--- config.mk ---
export PLATFORM = asap7
export DESIGN_NAME = lb_tx_timer
export DESIGN_NICKNAME = d
export VERILOG_FILES = /design/src/rtl/lb_pkg.sv /design/src/rtl/lb_mod_counter.sv /design/src/rtl/lb_tx_timer.sv
export SDC_FILE = /design/constraint.sdc
export NUM_CORES = 1
export LEC_CHECK = 0
export ABC_AREA = 1
export BUFFER_PORTS_ARGS = -buffer_cell BUFx4_ASAP7_75t_R
export CORE_MARGIN = 0.75
export CORE_UTILIZATION = 62
export CORNER = BC
export CTS_BUF_LIST = BUFx4_ASAP7_75t_R
export CTS_CLUSTER_SIZE = 40
export DETAILED_ROUTE_END_ITERATION = 7
export PLACE_DENSITY = 0.95
export SLEW_MARGIN = 5
export SYNTH_ARGS = -nofsm -noshare
export SYNTH_HDL_FRONTEND = slang
export SYNTH_SLANG_ARGS = --single-unit
--- constraint.sdc ---
# times in ps, capacitances in fF
create_clock -name clk -period 315 [get_ports clk]
set_input_delay 78.75 -clock clk [delete_from_list [all_inputs] [get_ports clk]]
set_output_delay 78.75 -clock clk [all_outputs]
set_load 5 [all_outputs]
--- src/rtl/lb_pkg.sv ---
// Shared definitions for the lb_tx_timer bit-period timer: FSM encoding and width defaults.
package lb_pkg;

    typedef enum logic [1:0] {
        IDLE   = 2'd0,
        RUN    = 2'd1,
        FINISH = 2'd2
    } lb_state_e;

    localparam int LB_DIV_W = 16;
    localparam int LB_BIT_W = 4;

endpackage

--- src/rtl/lb_mod_counter.sv ---
// Up-counter with synchronous clear and wrap at a programmable terminal value.
module lb_mod_counter #(
    parameter int WIDTH = 4
) (
    input  logic             clk,
    input  logic             reset,
    input  logic             clear,
    input  logic             inc,
    input  logic [WIDTH-1:0] terminal,
    output logic [WIDTH-1:0] count,
    output logic             wrap
);

    logic [WIDTH-1:0] count_q, count_d;

    assign wrap  = inc && (count_q == terminal);
    assign count = count_q;

    // clear wins over inc so an abort on a terminal cycle still lands on zero
    always_comb begin
        count_d = count_q;
        if (clear) begin
            count_d = '0;
        end else if (inc) begin
            count_d = wrap ? '0 : count_q + WIDTH'(1);
        end
    end

    always_ff @(posedge clk) begin
        if (reset) begin
            count_q <= '0;
        end else begin
            count_q <= count_d;
        end
    end

endmodule

--- src/rtl/lb_tx_timer.sv ---
// Bit-period timer for a serial transmitter: times nbits periods of divisor clocks each.
//
//   state  | meaning
//   IDLE   | waiting for start; counters held at zero
//   RUN    | timing bit periods, busy=1
//   FINISH | single done cycle, bit_idx shows the frame length
module lb_tx_timer
    import lb_pkg::*;
#(
    parameter int DIV_W = LB_DIV_W,
    parameter int BIT_W = LB_BIT_W
) (
    input  logic             clk,
    input  logic             reset,
    input  logic             start,
    input  logic             abort,
    input  logic [DIV_W-1:0] divisor,
    input  logic [BIT_W-1:0] nbits,
    output logic             bit_tick,
    output logic [BIT_W-1:0] bit_idx,
    output logic             busy,
    output logic             done
);

    lb_state_e        state_q, state_d;
    logic [DIV_W-1:0] div_q, div_d;
    logic [BIT_W-1:0] nbits_q, nbits_d;

    logic [DIV_W-1:0] baud_cnt;
    logic             baud_wrap;
    logic [BIT_W-1:0] bit_cnt;
    logic             bit_wrap;
    logic             in_run;
    logic             cnt_clear;
    logic             tick;

    assign in_run    = (state_q == RUN);
    assign cnt_clear = !in_run || abort;
    assign tick      = baud_wrap && (nbits_q != '0);

    lb_mod_counter #(.WIDTH(DIV_W)) u_baud (
        .clk      (clk),
        .reset    (reset),
        .clear    (cnt_clear),
        .inc      (in_run),
        .terminal (div_q - DIV_W'(1)),
        .count    (baud_cnt),
        .wrap     (baud_wrap)
    );

    // wraps on the last bit period, which doubles as the end-of-frame strobe
    lb_mod_counter #(.WIDTH(BIT_W)) u_bits (
        .clk      (clk),
        .reset    (reset),
        .clear    (cnt_clear),
        .inc      (tick),
        .terminal (nbits_q - BIT_W'(1)),
        .count    (bit_cnt),
        .wrap     (bit_wrap)
    );

    always_ff @(posedge clk) begin
        if (reset) begin
            state_q <= IDLE;
            div_q   <= '0;
            nbits_q <= '0;
        end else begin
            state_q <= state_d;
            div_q   <= div_d;
            nbits_q <= nbits_d;
        end
    end

    always_comb begin
        state_d = state_q;
        div_d   = div_q;
        nbits_d = nbits_q;
        case (state_q)
            IDLE: begin
                if (start && !abort) begin
                    state_d = RUN;
                    div_d   = (divisor == '0) ? DIV_W'(1) : divisor;
                    nbits_d = nbits;
                end
            end
            RUN: begin
                if (abort) begin
                    state_d = IDLE;
                end else if (nbits_q == '0 || bit_wrap) begin
                    state_d = FINISH;
                end
            end
            FINISH:  state_d = IDLE;
            default: state_d = IDLE;
        endcase
    end

    // the bit counter has already wrapped to zero by FINISH, so show the latched length there
    assign bit_tick = tick;
    assign busy     = in_run;
    assign done     = (state_q == FINISH);
    assign bit_idx  = done ? nbits_q : bit_cnt;

endmodule

==> flow_summary_export.csv, run 1 <==
group,metric,value,unit
status,status,"finished with violations",
status,violations,"setup timing",
route,ant_nets,0,
timing,finalCriticalPeriod,352,ps
synthesis,yosysTopAreaCell,"DFFHQNx1",
worst_setup_path,regToRegStartpoint,"div_q[1]",
route,viasPerCell,6.88,
cells_and_area,num-fill-cells,296,
global_routing,first_global_vias,3780,
global_routing,grt_pass1_wl,1.83,mm
worst_setup_path,worstSetupEndpoint,"bit_tick",
worst_setup_path,r2r_slack,20,ps
cells_and_area,antenna_cells,0,
synthesis,ys_top_cells_by_area,"DFFHQNx1 (25%), NAND2x1 (13%), NOR2x1 (9.5%)",
route,vias,3720,
timing,maxSlewViolCount,0,
worst_setup_path,crit_cells,12,
cells_and_area,drive_gt1_share,40.7,%
worst_setup_path,required,236,ps
synthesis,post_synth_inst_count,402,
clocking,clk_transition_reported_paths,22,ps
cells_and_area,final_common_cell,"NAND2x1",
place,gp_congestion,0.570,
worst_setup_path,path_max_fanout,6,
global_routing,grt_usage,13.4,%
synthesis,synth_seq_cells,42,
timing,grt_setup_unrepaired,"true",
floorplanning,rows,32,
clocking,htreeDepth,2,
synthesis,syn_area,48.7,sq um
pwr,p_leak,0.0400,uW
worst_setup_path,critPathLaunch,"div_q[3]",
synthesis,ys_seq_area_share,25.1,%
timing,hold_viol,0,
worst_setup_path,slowest_delay,54,ps
clocking,clock_sinks,42,
route,routedWlPerCell,2.17,um
synthesis,synth_cell_type_count,31,
timing,timing.slew.headroom,77.1,%
floorplanning,die_h,10.4,um
worst_setup_path,start_kind,"flop",
cells_and_area,design_area,58.7,sq um
worst_setup_path,r2r_end,"u_bits.count[0]",
cells_and_area,final_cell_mix,"NAND2x1 (70), NOR2x1 (52), INVx1 (51)",
synthesis,yosysTopAreaCellShare,25.1,%
hold_path,min_from,"u_baud.count[2]",
floorplanning,initial_utilization,63.6,%
place,pre_cts_slack,2.26,ps
floorplanning,ios,31,
worst_setup_path,crit_path_cell_trace,"NAND2x2 > NOR2x2 > BUFx6f > INVx1 > OAI21x1 > INVx2 > OAI21x1 > NAND2x1 > NOR2x1 > NAND3x2 > NOR2x2 > BUFx6f",
worst_setup_path,crit_buf_inv,4,
floorplanning,die_w,10.4,um
floorplanning,core-area,76.5,sq um
clocking,cts_tree,"built",
worst_setup_path,end_kind,"output pin",
worst_setup_path,slowest_stage,"DFFHQNx2",
global_routing,grt_max_degree,32,
timing,fmax,2840,MHz
flow_run,max-cap-violations,0,
worst_setup_path,critical_path_class,"reg2out",
worst_setup_path,r2r_cells,15,
clocking,holdBufCountCts,0,
timing,setup_slack,-37.1,ps
synthesis,synth_flop_cell,"DFFHQNx1",
route,wl,1.17,mm
clocking,root_buffer,"BUFx4",
clocking,cts_buffer_depth,2,
floorplanning,die_area,107,sq um
timing,worst_slew_pin_slew,73.2,ps
worst_setup_path,crit_family,"simple AND/OR/NAND/NOR gates",
cells_and_area,nets,501,
route,drcViolationCount,0,
place,dp_hpwl,743,um
hold_path,hold_path.class,"reg2reg",
route,dr.pass1.iters,4,
global_routing,gr-total-overflow,0,
pwr,irDropWorstVdd,3.57,mV
synthesis,yosys_warnings,1,
place,portBuffers,30,
clocking,numCtsBuffers,5,
timing,finalSetupViolCount,1,
synthesis,syn-num-nets,426,
pwr,pwr_density_cell,10400,mW/mm^2
timing,timing.final.crit_share,112,%
timing,fin_worst_skew,3.65,ps
route,drtIter0Drc,46,
worst_setup_path,critPathArrivalTime,273,ps
synthesis,synth-async-reset-ratio,0,%
place,placed_area,54.3,sq um
synthesis,avgSynthCellArea,0.121,sq um
clocking,insertion_delay,44,ps
cells_and_area,area_delta_synth_final,20.6,%
==> metrics by stage <==
stage	power [uW]	util (%)	TNS [ps]	hold WS, ps	cells
after floorplan	419	-	0	39.0	402
final	608	76.8	-37.1	42.7	541
after detailed placement	457	71.0	0	40.9	502
after global placement	453	71.0	0	40.1	502
after global routing	620	76.8	-42.4	45.3	541
after CTS	590	76.0	-26.8	41.6	538
==> synthesized netlist by cell type, drive strengths merged, types with 5 or more instances <==
| cell type | number |
|---|---|
| OAI21 | 14 |
| BUF | 15 |
| NAND2 | 79 |
| NOR3 | 10 |
| NOR2 | 57 |
| INV | 53 |
| NAND3 | 14 |
| DFFHQN | 42 |
| AO21 | 5 |
| AND3 | 9 |
| XOR2 | 25 |
| OA211 | 20 |
| AOI211 | 5 |
| AOI21 | 8 |
| AND2 | 8 |
| OR4 | 6 |
| AND4 | 8 |
| XNOR2 | 11 |
==> power breakdown <==
| group | internal, uW | leakage (uW) | switching (uW) |
|---|---|---|---|
| Clock | 41.1 | 0.000462 | 70.6 |
| Sequential | 210 | 0.00712 | 9.01 |
| Combinational | 128 | 0.0324 | 149 |
| Total | 379 | 0.0400 | 229 |
==> what timing repair did <==
action	in CTS	in global routing
resized for setup	17	3
setup buffers	29	3
pin swaps	23	7
endpoints found under the setup margin	1	1
==> cells by family (layout without fill, tap and decap cells) <==
group / count (synthesis) / in the layout / share of synthesized area [%]
AND/OR/NAND/NOR: 197 / 197 / 40.9
buffers and inverters: 68 / 143 / 7.31
flip-flops: 42 / 42 / 25.1
AO/OA/AOI/OAI: 59 / 59 / 14.8
XOR/XNOR: 36 / 36 / 11.9
==> how the worst min path moves through the flow <==
| stage | end | slack [ps] | cells after the start |
|---|---|---|---|
| 2_1_floorplan | u_baud.count[2] | 39 | 1 |
| 3_3_place_gp | u_baud.count[2] | 40 | 1 |
| 3_5_place_dp | u_baud.count[2] | 41 | 1 |
| 4_1_cts | u_baud.count[2] | 42 | 1 |
| 5_1_grt | u_baud.count[2] | 45 | 1 |
| 6_report | u_baud.count[2] | 43 | 1 |
==> sequential cells by signal, summed over array words and instances, names as in the netlist <==
signal,cells
u_baud.count,16
u_bits.count,4
state_q,2
nbits_q,4
div_q,16
==> layout make-up <==
cell class	count	area, sq um	area share [%]
well taps	64	1.87	3.18
clock inverters	2	0.131	0.223
inverters	53	2.35	4.00
flip-flops and latches	42	12.3	21.0
repair buffers	83	7.92	13.5
multi-input cells	292	33.6	57.2
clock buffers	5	0.510	0.869
==> worst register-to-register path: cells and delay by family (launching register included) <==
family,cells,stage delay (ps)
xor gates and xnor gates,2,59
buffers and inverters,4,63
AOI/OAI and AO/OA,1,16
and+or+nand+nor,8,100
DFF,1,49
==> per-layer routing <==
layer | GRT usage [%] | vias up | wire length [um]
M1 | - | 1438 | -
M2 | 24.0 | 1977 | 340
M3 | 31.5 | 244 | 664
M4 | 2.61 | 61 | 98
M5 | 6.52 | 0 | 69
M6 | 0 | 0 | 0
M7 | 0 | - | 0
Note: power is estimated with default switching activity, not from simulation.
==> run 2, diff against run 1 <==
--- a/config.mk
+++ b/config.mk
@@ -7,8 +7,10 @@
 export LEC_CHECK = 0
 export ABC_AREA = 1
 export BUFFER_PORTS_ARGS = -buffer_cell BUFx4_ASAP7_75t_R
+export CELL_PAD_IN_SITES_DETAIL_PLACEMENT = 2
+export CELL_PAD_IN_SITES_GLOBAL_PLACEMENT = 2
 export CORE_MARGIN = 0.75
-export CORE_UTILIZATION = 62
+export CORE_UTILIZATION = 40
 export CORNER = BC
 export CTS_BUF_LIST = BUFx4_ASAP7_75t_R
 export CTS_CLUSTER_SIZE = 40
==> run 2 against run 1 <==
Against the previous run: the flow still finishes with violations (setup timing); core utilization fell by 28 points; final area fell by 1.8%; highest routed layer unchanged; wire length rose by 23%; critical endpoint unchanged; clock-buffer cell count rose by 1; global-route usage fell by 1.9 points; critical path depth did not move; clock power rose by 13%.
==> flow_summary_export.csv, run 2 (synthesis results as in run 1) <==
group,metric,value,unit
cells_and_area,drive_gt1_share,38.0,%
floorplanning,die_area,157,sq um
timing,setup_slack,-49.6,ps
pwr,power,614,uW
clocking,holdBufCountCts,0,
cells_and_area,area_delta_synth_final,18.4,%
worst_setup_path,required,236,ps
route,routedWlPerCell,2.66,um
global_routing,first_global_vias,3815,
pwr,p_leak,0.0382,uW
place,portBuffers,30,
status,status,"finished with violations",
route,viasPerCell,6.71,
cells_and_area,final_common_cell,"NAND2x1",
worst_setup_path,critPathLaunch,"div_q[6]",
hold_path,whs_endpoint,"u_baud.count[2]",
worst_setup_path,critPathArrivalTime,286,ps
worst_setup_path,critical_path_class,"reg2out",
worst_setup_path,slowest_stage,"DFFHQNx2",
pwr,clkPwrFrac,20.7,%
floorplanning,ios,31,
clocking,clk_transition_reported_paths,24,ps
place,placed_area,55.1,sq um
floorplanning,die_w,12.5,um
timing,timing.final.crit_share,116,%
cells_and_area,design_area,57.6,sq um
route,dr.pass1.iters,4,
status,violations,"setup timing",
route,ant_nets,0,
timing,finalCriticalPeriod,365,ps
worst_setup_path,slowest_delay,57,ps
worst_setup_path,crit_path_frequent_cell,"NOR2x1",
hold_path,holdPathStages,1,
clocking,clock_sinks,42,
worst_setup_path,regToRegStartpoint,"div_q[6]",
hold_path,hold_path.class,"reg2reg",
place,dp_hpwl,996,um
clocking,htreeDepth,2,
route,drtIter0Drc,34,
global_routing,grt_usage,11.5,%
place,dp.cells,522,
worst_setup_path,r2r_cells,13,
worst_setup_path,crit_buf_inv,2,
clocking,cts_buffer_depth,2,
worst_setup_path,crit_family,"simple AND/OR/NAND/NOR gates",
place,pre_cts_slack,-1.71,ps
floorplanning,core-area,119,sq um
pwr,p_switching,239,uW
route,wl_m4,53,um
global_routing,gr-total-overflow,0,
route,drcViolationCount,0,
global_routing,grt_max_degree,34,
clocking,root_buffer,"BUFx4",
worst_setup_path,path_max_fanout,4,
timing,maxSlewViolCount,0,
worst_setup_path,r2r_end,"u_baud.count[8]",
worst_setup_path,end_kind,"output pin",
cells_and_area,nets,484,
pwr,pwr-share-comb,43.3,%
pwr,sw_frac_of_total,38.9,%
flow_run,max-cap-violations,0,
timing,fin_worst_skew,5.01,ps
timing,hold_viol,0,
route,wl,1.44,mm
global_routing,grt_pass1_wl,2.15,mm
timing,finalSetupViolCount,1,
route,wl_m3,869,um
clocking,numCtsBuffers,5,
clocking,insertion_delay,46,ps
timing,timing.slew.headroom,77.8,%
worst_setup_path,r2r_slack,21,ps
timing,fmax,2740,MHz
cells_and_area,final_cells,541,
clocking,cts_tree,"built",
route,vias,3629,
floorplanning,rows,40,
place,gp_congestion,0.595,
pwr,pwr-share-seq,36.0,%
floorplanning,initial_utilization,40.9,%
floorplanning,die_h,12.5,um
cells_and_area,final_cell_mix,"NAND2x1 (70), NOR2x1 (53), INVx1 (51)",
route,m2Wirelength,492,um
timing,setup-tns-final,-49.6,ps
pwr,pwr_density_cell,10700,mW/mm^2
hold_path,min_from,"u_baud.count[2]",
worst_setup_path,crit_path_cell_trace,"NAND2x2 > BUFx3 > NOR2x1 > NAND2x1 > NOR3x1 > NOR2x1 > NOR2x1 > NAND2x1 > NOR2x2 > NAND3x2 > NOR2x2 > BUFx6f",
cells_and_area,antenna_cells,0,
worst_setup_path,start_kind,"flop",
timing,worst_slew_pin_slew,71.0,ps
pwr,internal_power,375,uW
pwr,irDropWorstVdd,4.48,mV
timing,grt_setup_unrepaired,"true",
run 2: cell types whose count changed in the layout (fill, tap and decap cells not counted):
cell / previous run / this run
BUFx3: 50 / 33
AND3x1: 8 / 9
AND3x4: 1 / 0
BUFx4: 34 / 35
DFFHQNx1: 36 / 37
DFFHQNx2: 6 / 5
INVx3: 1 / 0
INVx5: 0 / 1
NOR2x1: 52 / 53
NOR2x2: 5 / 4
run 2: worst max-delay path by stage:
stage / to / depth (start not counted)
3_5_place_dp: bit_tick / 12
6_report: bit_tick / 12
3_3_place_gp: bit_tick / 12
4_1_cts: bit_tick / 12
5_1_grt: bit_tick / 12
2_1_floorplan: bit_tick / 10
run 2: final cells by class:
type,count,area (sq um)
clock buffer,6,0.612
clock inverter,2,0.160
fill,761,61.3
inverter,53,2.35
multi-input combinational,292,33.4
sequential,42,12.3
tap,80,2.33
timing repair buffer,66,6.43
run 2: power by group through the flow:
stage	Clock [uW]	Sequential (uW)	Combinational [uW]
final	127	221	266
after global routing	132	222	274
after CTS	122	221	255
after detailed placement	0	228	240
after global placement	0	227	232
after floorplan	0	226	193
run 2: stage by stage:
step	utilization, %	hold slack (ps)
2_1_floorplan	-	39.0
3_3_place_gp	46.3	40.2
3_5_place_dp	46.3	43.2
4_1_cts	48.1	43.5
5_1_grt	48.5	44.6
6_report	48.5	43.1
run 2: repair_timing:
| action | in CTS | in global routing |
|---|---|---|
| endpoints found under the hold margin | 0 | 0 |
| setup buffers | 8 | 3 |
| gates cloned | 0 | 0 |
| endpoints found under the setup margin | 1 | 1 |
| pin swaps | 10 | 5 |
| resized for setup | 13 | 1 |
run 2: routing by layer:
layer | vias up | track usage (%) | part of all wire [%]
M1 | 1405 | - | -
M2 | 2062 | 21.5 | 34
M3 | 130 | 29.4 | 60
M4 | 32 | 1.85 | 3.7
M5 | 0 | 1.81 | 1.6
M6 | 0 | 0 | 0
M7 | - | 0 | 0
run 2: worst reg2reg max path, delay by kind of cell, from the launching register on:
kind / cells / stage delay [ps]
AND/OR/NAND/NOR: 10 / 164
AO/OA/AOI/OAI: 1 / 21
flip-flops: 1 / 57
buffers and inverters: 2 / 36
